### config.mk
export PLATFORM = asap7
export DESIGN_NAME = reg16_8_regfile_flat
export DESIGN_NICKNAME = d
export VERILOG_FILES = /design/src/rtl/reg16_8_regfile_if.sv /design/src/rtl/reg16_8_regfile.sv /design/src/flat_wrapper.sv
export SDC_FILE = /design/constraint.sdc
export NUM_CORES = 1
export LEC_CHECK = 0
export CAP_MARGIN = 15
export CORE_MARGIN = 2
export CORE_UTILIZATION = 55
export CORNER = TC
export CTS_BUF_LIST = BUFx8_ASAP7_75t_R
export CTS_CLUSTER_DIAMETER = 30
export DETAILED_ROUTE_END_ITERATION = 16
export DONT_BUFFER_PORTS = 1
export GPL_ROUTABILITY_DRIVEN = 0
export PLACE_DENSITY = 0.8
export SYNTH_ARGS = -nofsm -noshare
export SYNTH_HDL_FRONTEND = slang
export SYNTH_SLANG_ARGS = --single-unit
### constraint.sdc
# times in ps, capacitances in fF
create_clock -name clk -period 160 [get_ports clk]
set_input_delay 16 -clock clk [delete_from_list [all_inputs] [get_ports clk]]
set_output_delay 16 -clock clk [all_outputs]
set_load 1 [all_outputs]
### src/rtl/reg16_8_regfile_if.sv
// Register-file access bus: write port D plus two registered read ports A and B.
// The master side (decoder/ALU) drives the selects and write data; the slave side returns the read data.
interface reg16_8_regfile_if #(
    parameter int DATA_W = 16,
    parameter int ADDR_W = 3
);
    logic              en;
    logic              we;
    logic [DATA_W-1:0] data_d;
    logic [ADDR_W-1:0] sel_a;
    logic [ADDR_W-1:0] sel_b;
    logic [ADDR_W-1:0] sel_d;
    logic [DATA_W-1:0] data_out_a;
    logic [DATA_W-1:0] data_out_b;

    modport master (
        output en, we, data_d, sel_a, sel_b, sel_d,
        input  data_out_a, data_out_b
    );

    modport slave (
        input  en, we, data_d, sel_a, sel_b, sel_d,
        output data_out_a, data_out_b
    );
endinterface

### src/rtl/reg16_8_regfile.sv
// 8 x 16-bit general-purpose register file with two registered read ports and one write port.
// The global enable freezes all state so that the pipeline can stall.
module reg16_8_regfile #(
    parameter int DATA_W = 16,
    parameter int ADDR_W = 3
) (
    input  logic                clk,
    input  logic                rst_n,
    reg16_8_regfile_if.slave    bus
);
    localparam int DEPTH = 2 ** ADDR_W;

    logic [DATA_W-1:0] regs [DEPTH];
    logic [DATA_W-1:0] data_a_p1;
    logic [DATA_W-1:0] data_b_p1;

    // Reads sample the array before this edge's write lands, so there is no bypass path.
    always_ff @(posedge clk or negedge rst_n) begin
        if (!rst_n) begin
            for (int i = 0; i < DEPTH; i++) begin
                regs[i] <= '0;
            end
            data_a_p1 <= '0;
            data_b_p1 <= '0;
        end else if (bus.en) begin
            if (bus.we) begin
                regs[bus.sel_d] <= bus.data_d;
            end
            data_a_p1 <= regs[bus.sel_a];
            data_b_p1 <= regs[bus.sel_b];
        end
    end

    assign bus.data_out_a = data_a_p1;
    assign bus.data_out_b = data_b_p1;
endmodule

### src/flat_wrapper.sv
// flat-port wrapper written by rule: the top's interface ports become plain ports
module reg16_8_regfile_flat 
#(
    parameter int DATA_W = 16,
    parameter int ADDR_W = 3
)
  (clk, rst_n, bus_en, bus_we, bus_data_d, bus_sel_a, bus_sel_b, bus_sel_d, bus_data_out_a, bus_data_out_b);
  reg16_8_regfile_if #(.DATA_W(DATA_W), .ADDR_W(ADDR_W)) bus_i ();
  input  logic clk;
  input  logic rst_n;
  input wire logic [$bits(bus_i.en)-1:0] bus_en;
  input wire logic [$bits(bus_i.we)-1:0] bus_we;
  input wire logic [$bits(bus_i.data_d)-1:0] bus_data_d;
  input wire logic [$bits(bus_i.sel_a)-1:0] bus_sel_a;
  input wire logic [$bits(bus_i.sel_b)-1:0] bus_sel_b;
  input wire logic [$bits(bus_i.sel_d)-1:0] bus_sel_d;
  output wire logic [$bits(bus_i.data_out_a)-1:0] bus_data_out_a;
  output wire logic [$bits(bus_i.data_out_b)-1:0] bus_data_out_b;
  assign bus_i.en = bus_en;
  assign bus_i.we = bus_we;
  assign bus_i.data_d = bus_data_d;
  assign bus_i.sel_a = bus_sel_a;
  assign bus_i.sel_b = bus_sel_b;
  assign bus_i.sel_d = bus_sel_d;
  assign bus_data_out_a = bus_i.data_out_a;
  assign bus_data_out_b = bus_i.data_out_b;
  reg16_8_regfile #(.DATA_W(DATA_W), .ADDR_W(ADDR_W)) u_core (.clk(clk), .rst_n(rst_n), .bus(bus_i));
endmodule
Word level (Yosys, flattened, before mapping)
Cells that the tools add are included.
{ "word_totals": {"wordCells": 28, "ff_bits": 160} }
{ "op_classes": {"n_lt_le_gt_ge": 4, "n_mux": 9, "n_reduce_logical": 2, "n_bitwise": 3} }
{ "op_table": {"columns": ["operator", "n"], "rows": [
  ["$bwmux 128", 1],
  ["$bmux 16 s3", 2],
  ["$mux 16", 5],
  ["$demux 16 s3", 1],
  ["$ge 4x4->1 const B", 3],
  ["$not 3->4", 3],
  ["$lt 4x1->1 const B", 1],
  ["$reduce_and 2->1", 1],
  ["$logic_and 1x1->1", 1]
]} }

Depth between registers and ports, before layout
Gate-level depths: netlist (run 1).
{ "depth": {"word_depth": 6, "mapped_depth": 6, "ltp_nobuf": 4} }

Worst setup path after synthesis (run 1)
OpenSTA, ideal clock, no wires.
{ "synth_path": {"path_type": "register to register", "from": "register u_core.regs[1] (netlist name)", "to": "register u_core.data_b_p1[1] (netlist: u_core.bus.data_out_b[1])", "required_time_ps": 140.7, "path_stages_with_launch": 5, "synth_period_minus_slack_ps": 174.0, "path_buffers": 0, "arrival_ps": 154.6, "setup_ps": 19.3, "path_slack_ps": -14.0, "cell_sequence": "DFFASRHQNx1 -> NAND2x1 -> OA211x2 -> AO21x1 -> OA31x2"} }
{ "synth_between": {"elab_chain_len": 3} }
{ "synth_rtl": {"columns": ["item", "line", "text"], "rows": [
  ["start: declaration", "reg16_8_regfile.sv:13", "logic [DATA_W-1:0] regs [DEPTH];"],
  ["start signal: indexed assignment", "reg16_8_regfile.sv:27", "regs[bus.sel_d] <= bus.data_d;"],
  ["$bmux 16 s3", "reg16_8_regfile.sv:30", "data_b_p1 <= regs[bus.sel_b];"],
  ["$mux 16 (not written as such) (2 in a row)", "reg16_8_regfile.sv:30", null],
  ["end signal: assignment", "reg16_8_regfile.sv:30", null],
  ["end: declaration", "reg16_8_regfile.sv:15", "logic [DATA_W-1:0] data_b_p1;"]
]} }
No other way between the ends. The select of a mux whose other input is x is not followed.
A chain may end at the register's enable or synchronous reset.

Final worst setup path (run 1)
{ "layout_path": {"from": "register u_core.regs[97] (netlist name)", "to": "register u_core.data_b_p1[1] (netlist: u_core.bus.data_out_b[1])"} }
Same word-level chain as after synthesis.

==> results_dict.tcl, run 1 <==
set metrics [dict create \
    grt_pass1_vias 9365 \
    r2r_end "u_core.bus.data_out_b[1]" \
    dr.pass1.iters 5 \
    max_slew_margin_pct -28.59 \
    place_ws_ps -16.36 \
    maxCapViolations 0 \
    slew_viol_final 76 \
    status "complete, but fails checks" \
    cp-start-kind "register" \
    start_util_pct 55.77 \
    die-height_um 19.82 \
    finalCriticalPeriod_ps 186.0 \
    p_per_area_mw_per_mm2 23310 \
    post_drt_wl_per_cell_um 2.079 \
    grt_pass1_wl_um 4855 \
    ios 61 \
    area_growth_pct 23.27 \
    first_iter_violations 315 \
    startpoint "u_core.regs[97]" \
    reg2reg_depth 4 \
    fin_skew_ps 6.495 \
    r2r_slack_ps -26 \
    synth_cells 986 \
    worst-slew-pin-transition_ps 411.5 \
    finalWirelength_um 3090 \
    synth.yosys.seq_area_share_pct 44.04 \
    synthesis.area_um2 137.7 \
    syn_avg_cell_area_um2 0.1397 \
    vias 10136 \
    grt_overflow 0 \
    track_usage_pct 9.563 \
    rsz0062_at_grt "yes" \
    crit_path_end_kind "register" \
    cp.required_ps 205 \
    tns_ps -812.3 \
    final_common_cell "AO21x1" \
    power_mw 3.957 \
    crit_fanout 3 \
    dpl.hpwl_um 2074 \
    clock.fmax_mhz 5376 \
    yosysWarnings 1 \
    mostFrequentLayoutCells "192 x AO21x1, 171 x BUFx3, 160 x NAND2x1, 160 x DFFASRHQNx1, 160 x TIEHIx1" \
    cts_buffers 17 \
    antenna_cells 0 \
    nFillCells 1172 \
    synth.distinct_cells 19 \
    drc 0 \
    clock_latency_ps 66 \
    max-clock-path-buffers 2 \
    rr_startpoint "u_core.regs[97]" \
    hold_viol_final 133 \
    die_area_um2 393.0 \
    peakVddDrop_mv 9.767 \
    violations "hold timing, slew limit, setup timing" \
    cts_sinks 160 \
    final_nets 1386 \
    whs_ps -71.96 \
    setup_viol 54 \
    ys_ff_latch 160 \
    cts.clk_slew.worst_paths_ps 24 \
    cellLeakagePower_nw 122.1 \
    port_buffers 0 \
    core_um2 246.9 \
    grt_max_degree 161 \
    avgViaCountPerCell 6.821 \
    cts_tree "done" \
    fin_crit_sh_pct 116.3 \
    htree_num_levels 4 \
    drive_gt1_share_pct 34.60 \
    fp.dieW_um 19.82 \
    cp.arrival_ps 231 \
    cts_root_buffer "BUFx8" \
    finalWorstSetupSlack_ps -26.03 \
    ant_nets 0 \
    crit_type "register to register" \
    min_path_type "input pin to asynchronous set/reset pin" \
    std_cell_rows 58 \
]
[power by group]
part	total, mW	internal [mW]	switching [mW]
Clock	0.926	0.419	0.507
Combinational	1.40	0.865	0.536
Sequential	1.63	1.41	0.221
Total	3.96	2.69	1.26
[what timing repair did]
item	4_1_cts	5_1_grt
hold buffers	55	3
gates resized for setup	6	0
setup endpoints to repair	64	69
pin swaps	2	7
setup buffers	35	3
endpoints found under the hold margin	290	165
[flip-flops by register name (all words and copies together) (netlist names)]
name                   flops
u_core.regs              128
u_core.bus.data_out_a     16
u_core.bus.data_out_b     16
[final cells by class]
class	count	area [µm²]	share of cell area, %
Inverter	101	4.549	2.680
Tie cell	160	6.998	4.123
Tap cell	116	3.383	1.993
Clock buffer	17	2.974	1.752
Sequential cell	160	60.65	35.73
Multi-Input combinational cell	658	65.38	38.51
Timing Repair Buffer	259	23.63	13.92
Clock inverter	15	2.187	1.288
[cell usage after synthesis (all sizes together)]
cell / n / area, µm²
TIEHI: 1 / 0.04374
OA21: 64 / 6.532
NAND2: 161 / 14.08
AO21: 192 / 16.80
AND2: 4 / 0.4082
INV: 101 / 4.447
BUF: 66 / 7.246
DFFASRHQN: 160 / 60.65
AND3: 5 / 1.021
OA211: 64 / 7.465
OR4: 4 / 0.4666
OA31: 32 / 6.998
NOR2: 132 / 11.55
[worst max-delay path by stage]
stage                                     end
floorplan            u_core.bus.data_out_b[1]
global placement     u_core.bus.data_out_b[0]
detailed placement  u_core.bus.data_out_a[12]
CTS                 u_core.bus.data_out_a[12]
global route         u_core.bus.data_out_b[0]
finish               u_core.bus.data_out_b[1]
[metal layers]
metal	wire, µm	vias up	global-route usage [%]
M7	0	-	0
M6	0	0	0
M5	58	0	1.556
M4	446	51	2.789
M3	1550	713	19.92
M2	1035	5528	22.30
M1	-	3844	-
[critical path, cell delays in order, from the launching register on]
cell and delay, ps:
DFFASRHQNx1 73, NAND2x1 17, OA211x2 30, AO21x1 18
OA31x2 26
[per-stage QoR]
step | cell area [µm²] | util (%) | cells
after global routing | 169.8 | 68.75 | 1486
after CTS | 169.7 | 68.72 | 1485
after global placement | 157.6 | 63.84 | 1366
after detailed placement | 157.6 | 63.84 | 1366
final | 169.8 | 68.75 | 1486
after floorplan | 144.7 | - | 1145
[kinds of logic (layout without fill, tap and decap cells)]
kind of cell    Yosys count  count (layout)  share of synthesized area, %
compound gates          352             352                         27.44
buf+inv                 167             392                         8.491
flops                   160             160                         44.04
other cells               1             160                       0.03176
simple gates            306             306                         19.99
Note: power is estimated with default switching activity, not from simulation.
==> inputs of run 2 (changes only) <==
CORE_ASPECT_RATIO = 1.4   (was not set)
==> run 2 against run 1 <==
  * The flow finishes with violations (hold timing, setup timing)
  * Die area rose by 0.46%
  * Sequential cell count did not move
  * Setup slack improved by 0.28 ps
  * Non-clock buffer count fell by 1
  * Sequential share of layout area barely moved
  * Utilization rose by 0.80 points
  * Largest power group unchanged
  * First-iteration DRC count fell by 17%
==> results_dict.tcl, run 2 (synthesized netlist as in run 1, its figures left out) <==
set metrics [dict create \
    violations "hold timing, setup timing" \
    finalWorstSetupSlack_ps -25.75 \
    final_util_pct 69.54 \
    antenna_cells 0 \
    max-clock-path-buffers 2 \
    std_cell_rows 68 \
    port_buffers 0 \
    grt_pass1_wl_um 4862 \
    ant_nets 0 \
    max_slew_margin_pct 25.35 \
    setup_viol 61 \
    first_iter_violations 262 \
    drive_gt1_share_pct 34.92 \
    route.m4.wl_um 439 \
    fin_skew_ps 4.674 \
    core_um2 243.9 \
    dr.pass1.iters 4 \
    p_int_mw 2.785 \
    slew_viol_final 0 \
    grt_pass1_vias 9394 \
    htree_num_levels 4 \
    mostFrequentLayoutCells "192 x AO21x1, 174 x BUFx3, 160 x NAND2x1, 160 x DFFASRHQNx1, 160 x TIEHIx1" \
    p_seq_share_pct 41.0 \
    clock_latency_ps 66 \
    drc 0 \
    hold_viol_final 160 \
    finalWirelength_um 3126 \
    vias 10252 \
    tns_ps -838.8 \
    cts_root_buffer "BUFx8" \
    cts_sinks 160 \
    area_growth_pct 23.17 \
    cp-start-kind "register" \
    rsz0062_at_grt "yes" \
    p_sw_mw 1.196 \
    die_area_um2 394.7 \
    crit_path_end_kind "register" \
    cellLeakagePower_nw 121.7 \
    die-height_um 22.72 \
    crit_type "register to register" \
    m3_length_um 1622 \
    p_per_area_mw_per_mm2 23470 \
    fin_crit_sh_pct 116.1 \
    crit_fanout 3 \
    final_cells 1505 \
    nFillCells 1179 \
    cp.required_ps 208 \
    track_usage_pct 9.612 \
    r2r_slack_ps -26 \
    avgViaCountPerCell 6.812 \
    peakVddDrop_mv 7.868 \
    dpl.hpwl_um 2027 \
    pwr-share-comb_pct 35.3 \
    pwr-share-clk_pct 23.7 \
    fp.dieW_um 17.37 \
    regMostFlops "u_core.regs" \
    ios 61 \
    maxCapViolations 0 \
    final_nets 1385 \
    cts_buffers 17 \
    status "complete, but fails checks" \
    start_util_pct 56.46 \
    clock.fmax_mhz 5384 \
    final_common_cell "AO21x1" \
    cp.arrival_ps 234 \
    post-place-cells 1381 \
    netSwitchingFraction_pct 30.04 \
    min_path_type "input pin to asynchronous set/reset pin" \
    whs_ps -68.65 \
    grt_max_degree 161 \
    post_drt_wl_per_cell_um 2.077 \
    drt-m2-wl_um 991 \
    worst-slew-pin-transition_ps 238.9 \
    grt_overflow 0 \
    cts_tree "done" \
    finalCriticalPeriod_ps 185.8 \
    cts.clk_slew.worst_paths_ps 18 \
    power_mw 3.981 \
    largest_register_ffs 128 \
]
## run 2: cell count changes in the layout (fill, tap and decap cells not counted)
| cell | change |
|---|---|
| BUFx3 | +3 |
| BUFx6f | -4 |
| BUFx8 | +6 |
| CKINVDCx5p33 | -3 |
| INVx1 | -5 |
| INVx2 | +9 |
| INVx4 | +2 |
| INVx5 | -5 |
| INVx6 | -4 |
## run 2: worst paths after layout
path,from,cells after the start,endpoint
worst min-delay path,rst_n,0,u_core.regs[36]
worst min register to register,u_core.regs[112],3,u_core.regs[112]
max in group asynchronous,rst_n,0,u_core.regs[125]
worst max register to register,u_core.regs[14],4,u_core.bus.data_out_b[14]
min in group clk,bus_sel_d[2],4,u_core.regs[76]
worst max-delay path,u_core.regs[14],4,u_core.bus.data_out_b[14]
## run 2: layout make-up
cell class	instances	area, µm²	area share [%]
Timing Repair Buffer	258	23.31	13.75
Sequential cell	160	60.65	35.76
Clock inverter	9	0.6561	0.3868
Inverter	101	4.622	2.725
Tie cell	160	6.998	4.126
Multi-Input combinational cell	658	65.38	38.55
Tap cell	136	3.966	2.338
Clock buffer	23	4.024	2.373
## run 2: what timing repair did
item / in CTS / in global routing
endpoints found under the hold margin: 290 / 161
resized for setup: 9 / 2
pin swaps: 3 / 3
setup buffers: 35 / 6
setup endpoints to repair: 64 / 68
hold buffers: 56 / 1
## run 2: power groups by stage
stage	Clock, mW	Sequential [mW]	Combinational, mW
finish	0.944	1.63	1.40
global route	0.975	1.65	1.47
CTS	0.942	1.63	1.40
detailed placement	0	1.66	1.26
global placement	0	1.65	1.25
floorplan	0	1.66	0.893
## run 2: metrics by stage
stage	area (µm²)	setup slack (ps)
3_3_place_gp	157.6	-13.39
6_report	169.6	-25.75
2_1_floorplan	144.7	-10.24
3_5_place_dp	157.6	-17.67
4_1_cts	169.5	-23.32
5_1_grt	169.6	-28.29
## run 2: critical path, stage by stage (launching register included)
cell	delay, ps
DFFASRHQNx1	72
NAND2x1	17
OA211x2	32
AO21x1	20
OA31x2	27
## run 2: metal layers
metal | vias to the layer above | share of wire [%] | global-route usage [%]
M1 | 3842 | - | -
M2 | 5581 | 32 | 21.41
M3 | 758 | 52 | 20.65
M4 | 71 | 14 | 2.230
M5 | 0 | 2.3 | 2.244
M6 | 0 | 0 | 0
M7 | - | 0 | 0
==> inputs of run 3 (changes only) <==
CORE_ASPECT_RATIO = 1.2   (was 1.4)
PLACE_DENSITY = 0.77   (was 0.8)
clock period = 215 ps   (was 160 ps; I/O delays follow)
==> run 3 against run 2 <==
  * Maximum frequency fell by 2.6%
  * Wire length fell by 8.9%
  * Setup slack improved by 50 ps
  * Sequential power fell by 24%
  * Highest routed layer unchanged
  * Combinational power fell by 47%
  * Total power fell by 34%
  * The flow finishes with violations (hold timing, slew limit)
  * Clock skew rose by 0.86 ps
  * Register-to-register slack improved by 50 ps
==> results_dict.tcl, run 3 (synthesized netlist as in run 1, its figures left out) <==
set metrics [dict create \
    slew_viol_final 149 \
    rr_startpoint "u_core.regs[4]" \
    max_slew_margin_pct -56.45 \
    post_drt_wl_per_cell_um 2.190 \
    worst-slew-pin-transition_ps 500.6 \
    r2r_slack_ps 24 \
    power_mw 2.615 \
    std_cell_rows 63 \
    cts_root_buffer "BUFx8" \
    m3_length_um 1437 \
    dpl.hpwl_um 1764 \
    reg2reg_depth 4 \
    ant_nets 0 \
    cellLeakagePower_nw 95.66 \
    peakVddDrop_mv 7.268 \
    fin_crit_sh_pct 88.70 \
    whs_ps -18.21 \
    drive_gt1_share_pct 23.00 \
    grt_pass1_wl_um 4411 \
    cts_buffers 17 \
    antenna_cells 0 \
    die-height_um 21.33 \
    crit_fanout 3 \
    port_buffers 0 \
    cp.arrival_ps 238 \
    largest_register_ffs 128 \
    route.m4.wl_um 312 \
    clock_latency_ps 66 \
    final_common_cell "AO21x1" \
    rsz0062_at_grt "no" \
    core_um2 244.3 \
    cp.required_ps 262 \
    die_area_um2 393.5 \
    min_path_type "input pin to asynchronous set/reset pin" \
    crit_type "register to register" \
    hold_viol_final 5 \
    postCtsSetupRepairBufs 0 \
    cts_sinks 160 \
    holdBufCountCts 50 \
    tns_ps 0 \
    avgViaCountPerCell 7.204 \
    maxCapViolations 0 \
    max-clock-path-buffers 2 \
    violations "hold timing, slew limit" \
    cts.clk_slew.worst_paths_ps 18 \
    fp.dieW_um 18.44 \
    vias 9365 \
    mostFrequentLayoutCells "192 x AO21x1, 161 x NAND2x1, 160 x DFFASRHQNx1, 160 x TIEHIx1, 132 x NOR2x1" \
    nFillCells 1286 \
    cts_tree "done" \
    r2r_end "u_core.bus.data_out_b[4]" \
    grt_overflow 0 \
    setup_viol 0 \
    finalWirelength_um 2847 \
    path_cells "NAND2x1, OA211x2, AO21x1, OA31x2" \
    slowest_delay_ps 74 \
    finalCriticalPeriod_ps 190.7 \
    crit_path_end_kind "register" \
    cp-start-kind "register" \
    clock.fmax_mhz 5244 \
    grt_pass1_vias 8346 \
    track_usage_pct 8.707 \
    drt-m2-wl_um 1051 \
    area_growth_pct 9.550 \
    grt_max_degree 161 \
    dr.pass1.iters 4 \
    start_util_pct 56.36 \
    regMostFlops "u_core.regs" \
    final_nets 1192 \
    drc 0 \
    fin_skew_ps 5.533 \
    slowest_stage "DFFASRHQNx1" \
    p_per_area_mw_per_mm2 17330 \
    ios 61 \
    first_iter_violations 263 \
    final_util_pct 61.74 \
    status "complete, but fails checks" \
    htree_num_levels 4 \
]
-- run 3: cell types whose count changed in the layout (fill, tap and decap cells not counted), sizes merged --
cell / change
BUF: -198
INV: +3
-- run 3: critical path: cells and delay by family (launching register included) --
kind / cells / cell delay [ps]
AND/OR/NAND/NOR: 1 / 21
AO/OA/AOI/OAI: 3 / 77
flip-flops: 1 / 74
-- run 3: worst max path at each step --
stage | startpoint | to | slack, ps | cells past startpoint
final | u_core.regs[4] | u_core.bus.data_out_b[4] | 24 | 4
after global routing | u_core.regs[103] | u_core.bus.data_out_b[7] | 23 | 4
after CTS | u_core.regs[103] | u_core.bus.data_out_b[7] | 26 | 4
after detailed placement | bus_en | u_core.regs[121] | 31 | 5
after global placement | bus_en | u_core.regs[81] | 33 | 5
after floorplan | u_core.regs[1] | u_core.bus.data_out_b[1] | 41 | 4
-- run 3: per-layer routing --
layer / track usage [%] / part of all wire (%)
M2: 20.33 / 37
M3: 18.13 / 50
M4: 2.304 / 11
M5: 1.575 / 1.6
M6: 0 / 0
M7: 0 / 0
-- run 3: cell type report --
type	instances	area [µm²]	share of cell area, %
clock buffer	18	3.149	2.088
clock inverter	12	0.8602	0.5702
inverter	101	4.461	2.957
multi-input combinational	658	65.32	43.30
sequential	160	60.65	40.20
tap	126	3.674	2.435
tie	160	6.998	4.639
timing repair buffer	65	5.745	3.808
-- run 3: report_power, final --
group          leakage, nW  internal (mW)  switching, mW
clock network         5.19          0.303          0.322
registers             29.7           1.05          0.191
logic                 60.8          0.425          0.322
total                 95.7           1.78          0.835
-- run 3: metrics by stage --
| stage | instance area [µm²] | instances | worst slack [ps] |
|---|---|---|---|
| CTS | 150.8 | 1299 | 25.57 |
| floorplan | 144.7 | 1145 | 41.03 |
| finish | 150.9 | 1300 | 24.30 |
| global placement | 143.0 | 1219 | 32.70 |
| global route | 150.9 | 1300 | 23.16 |
| detailed placement | 143.0 | 1219 | 31.20 |
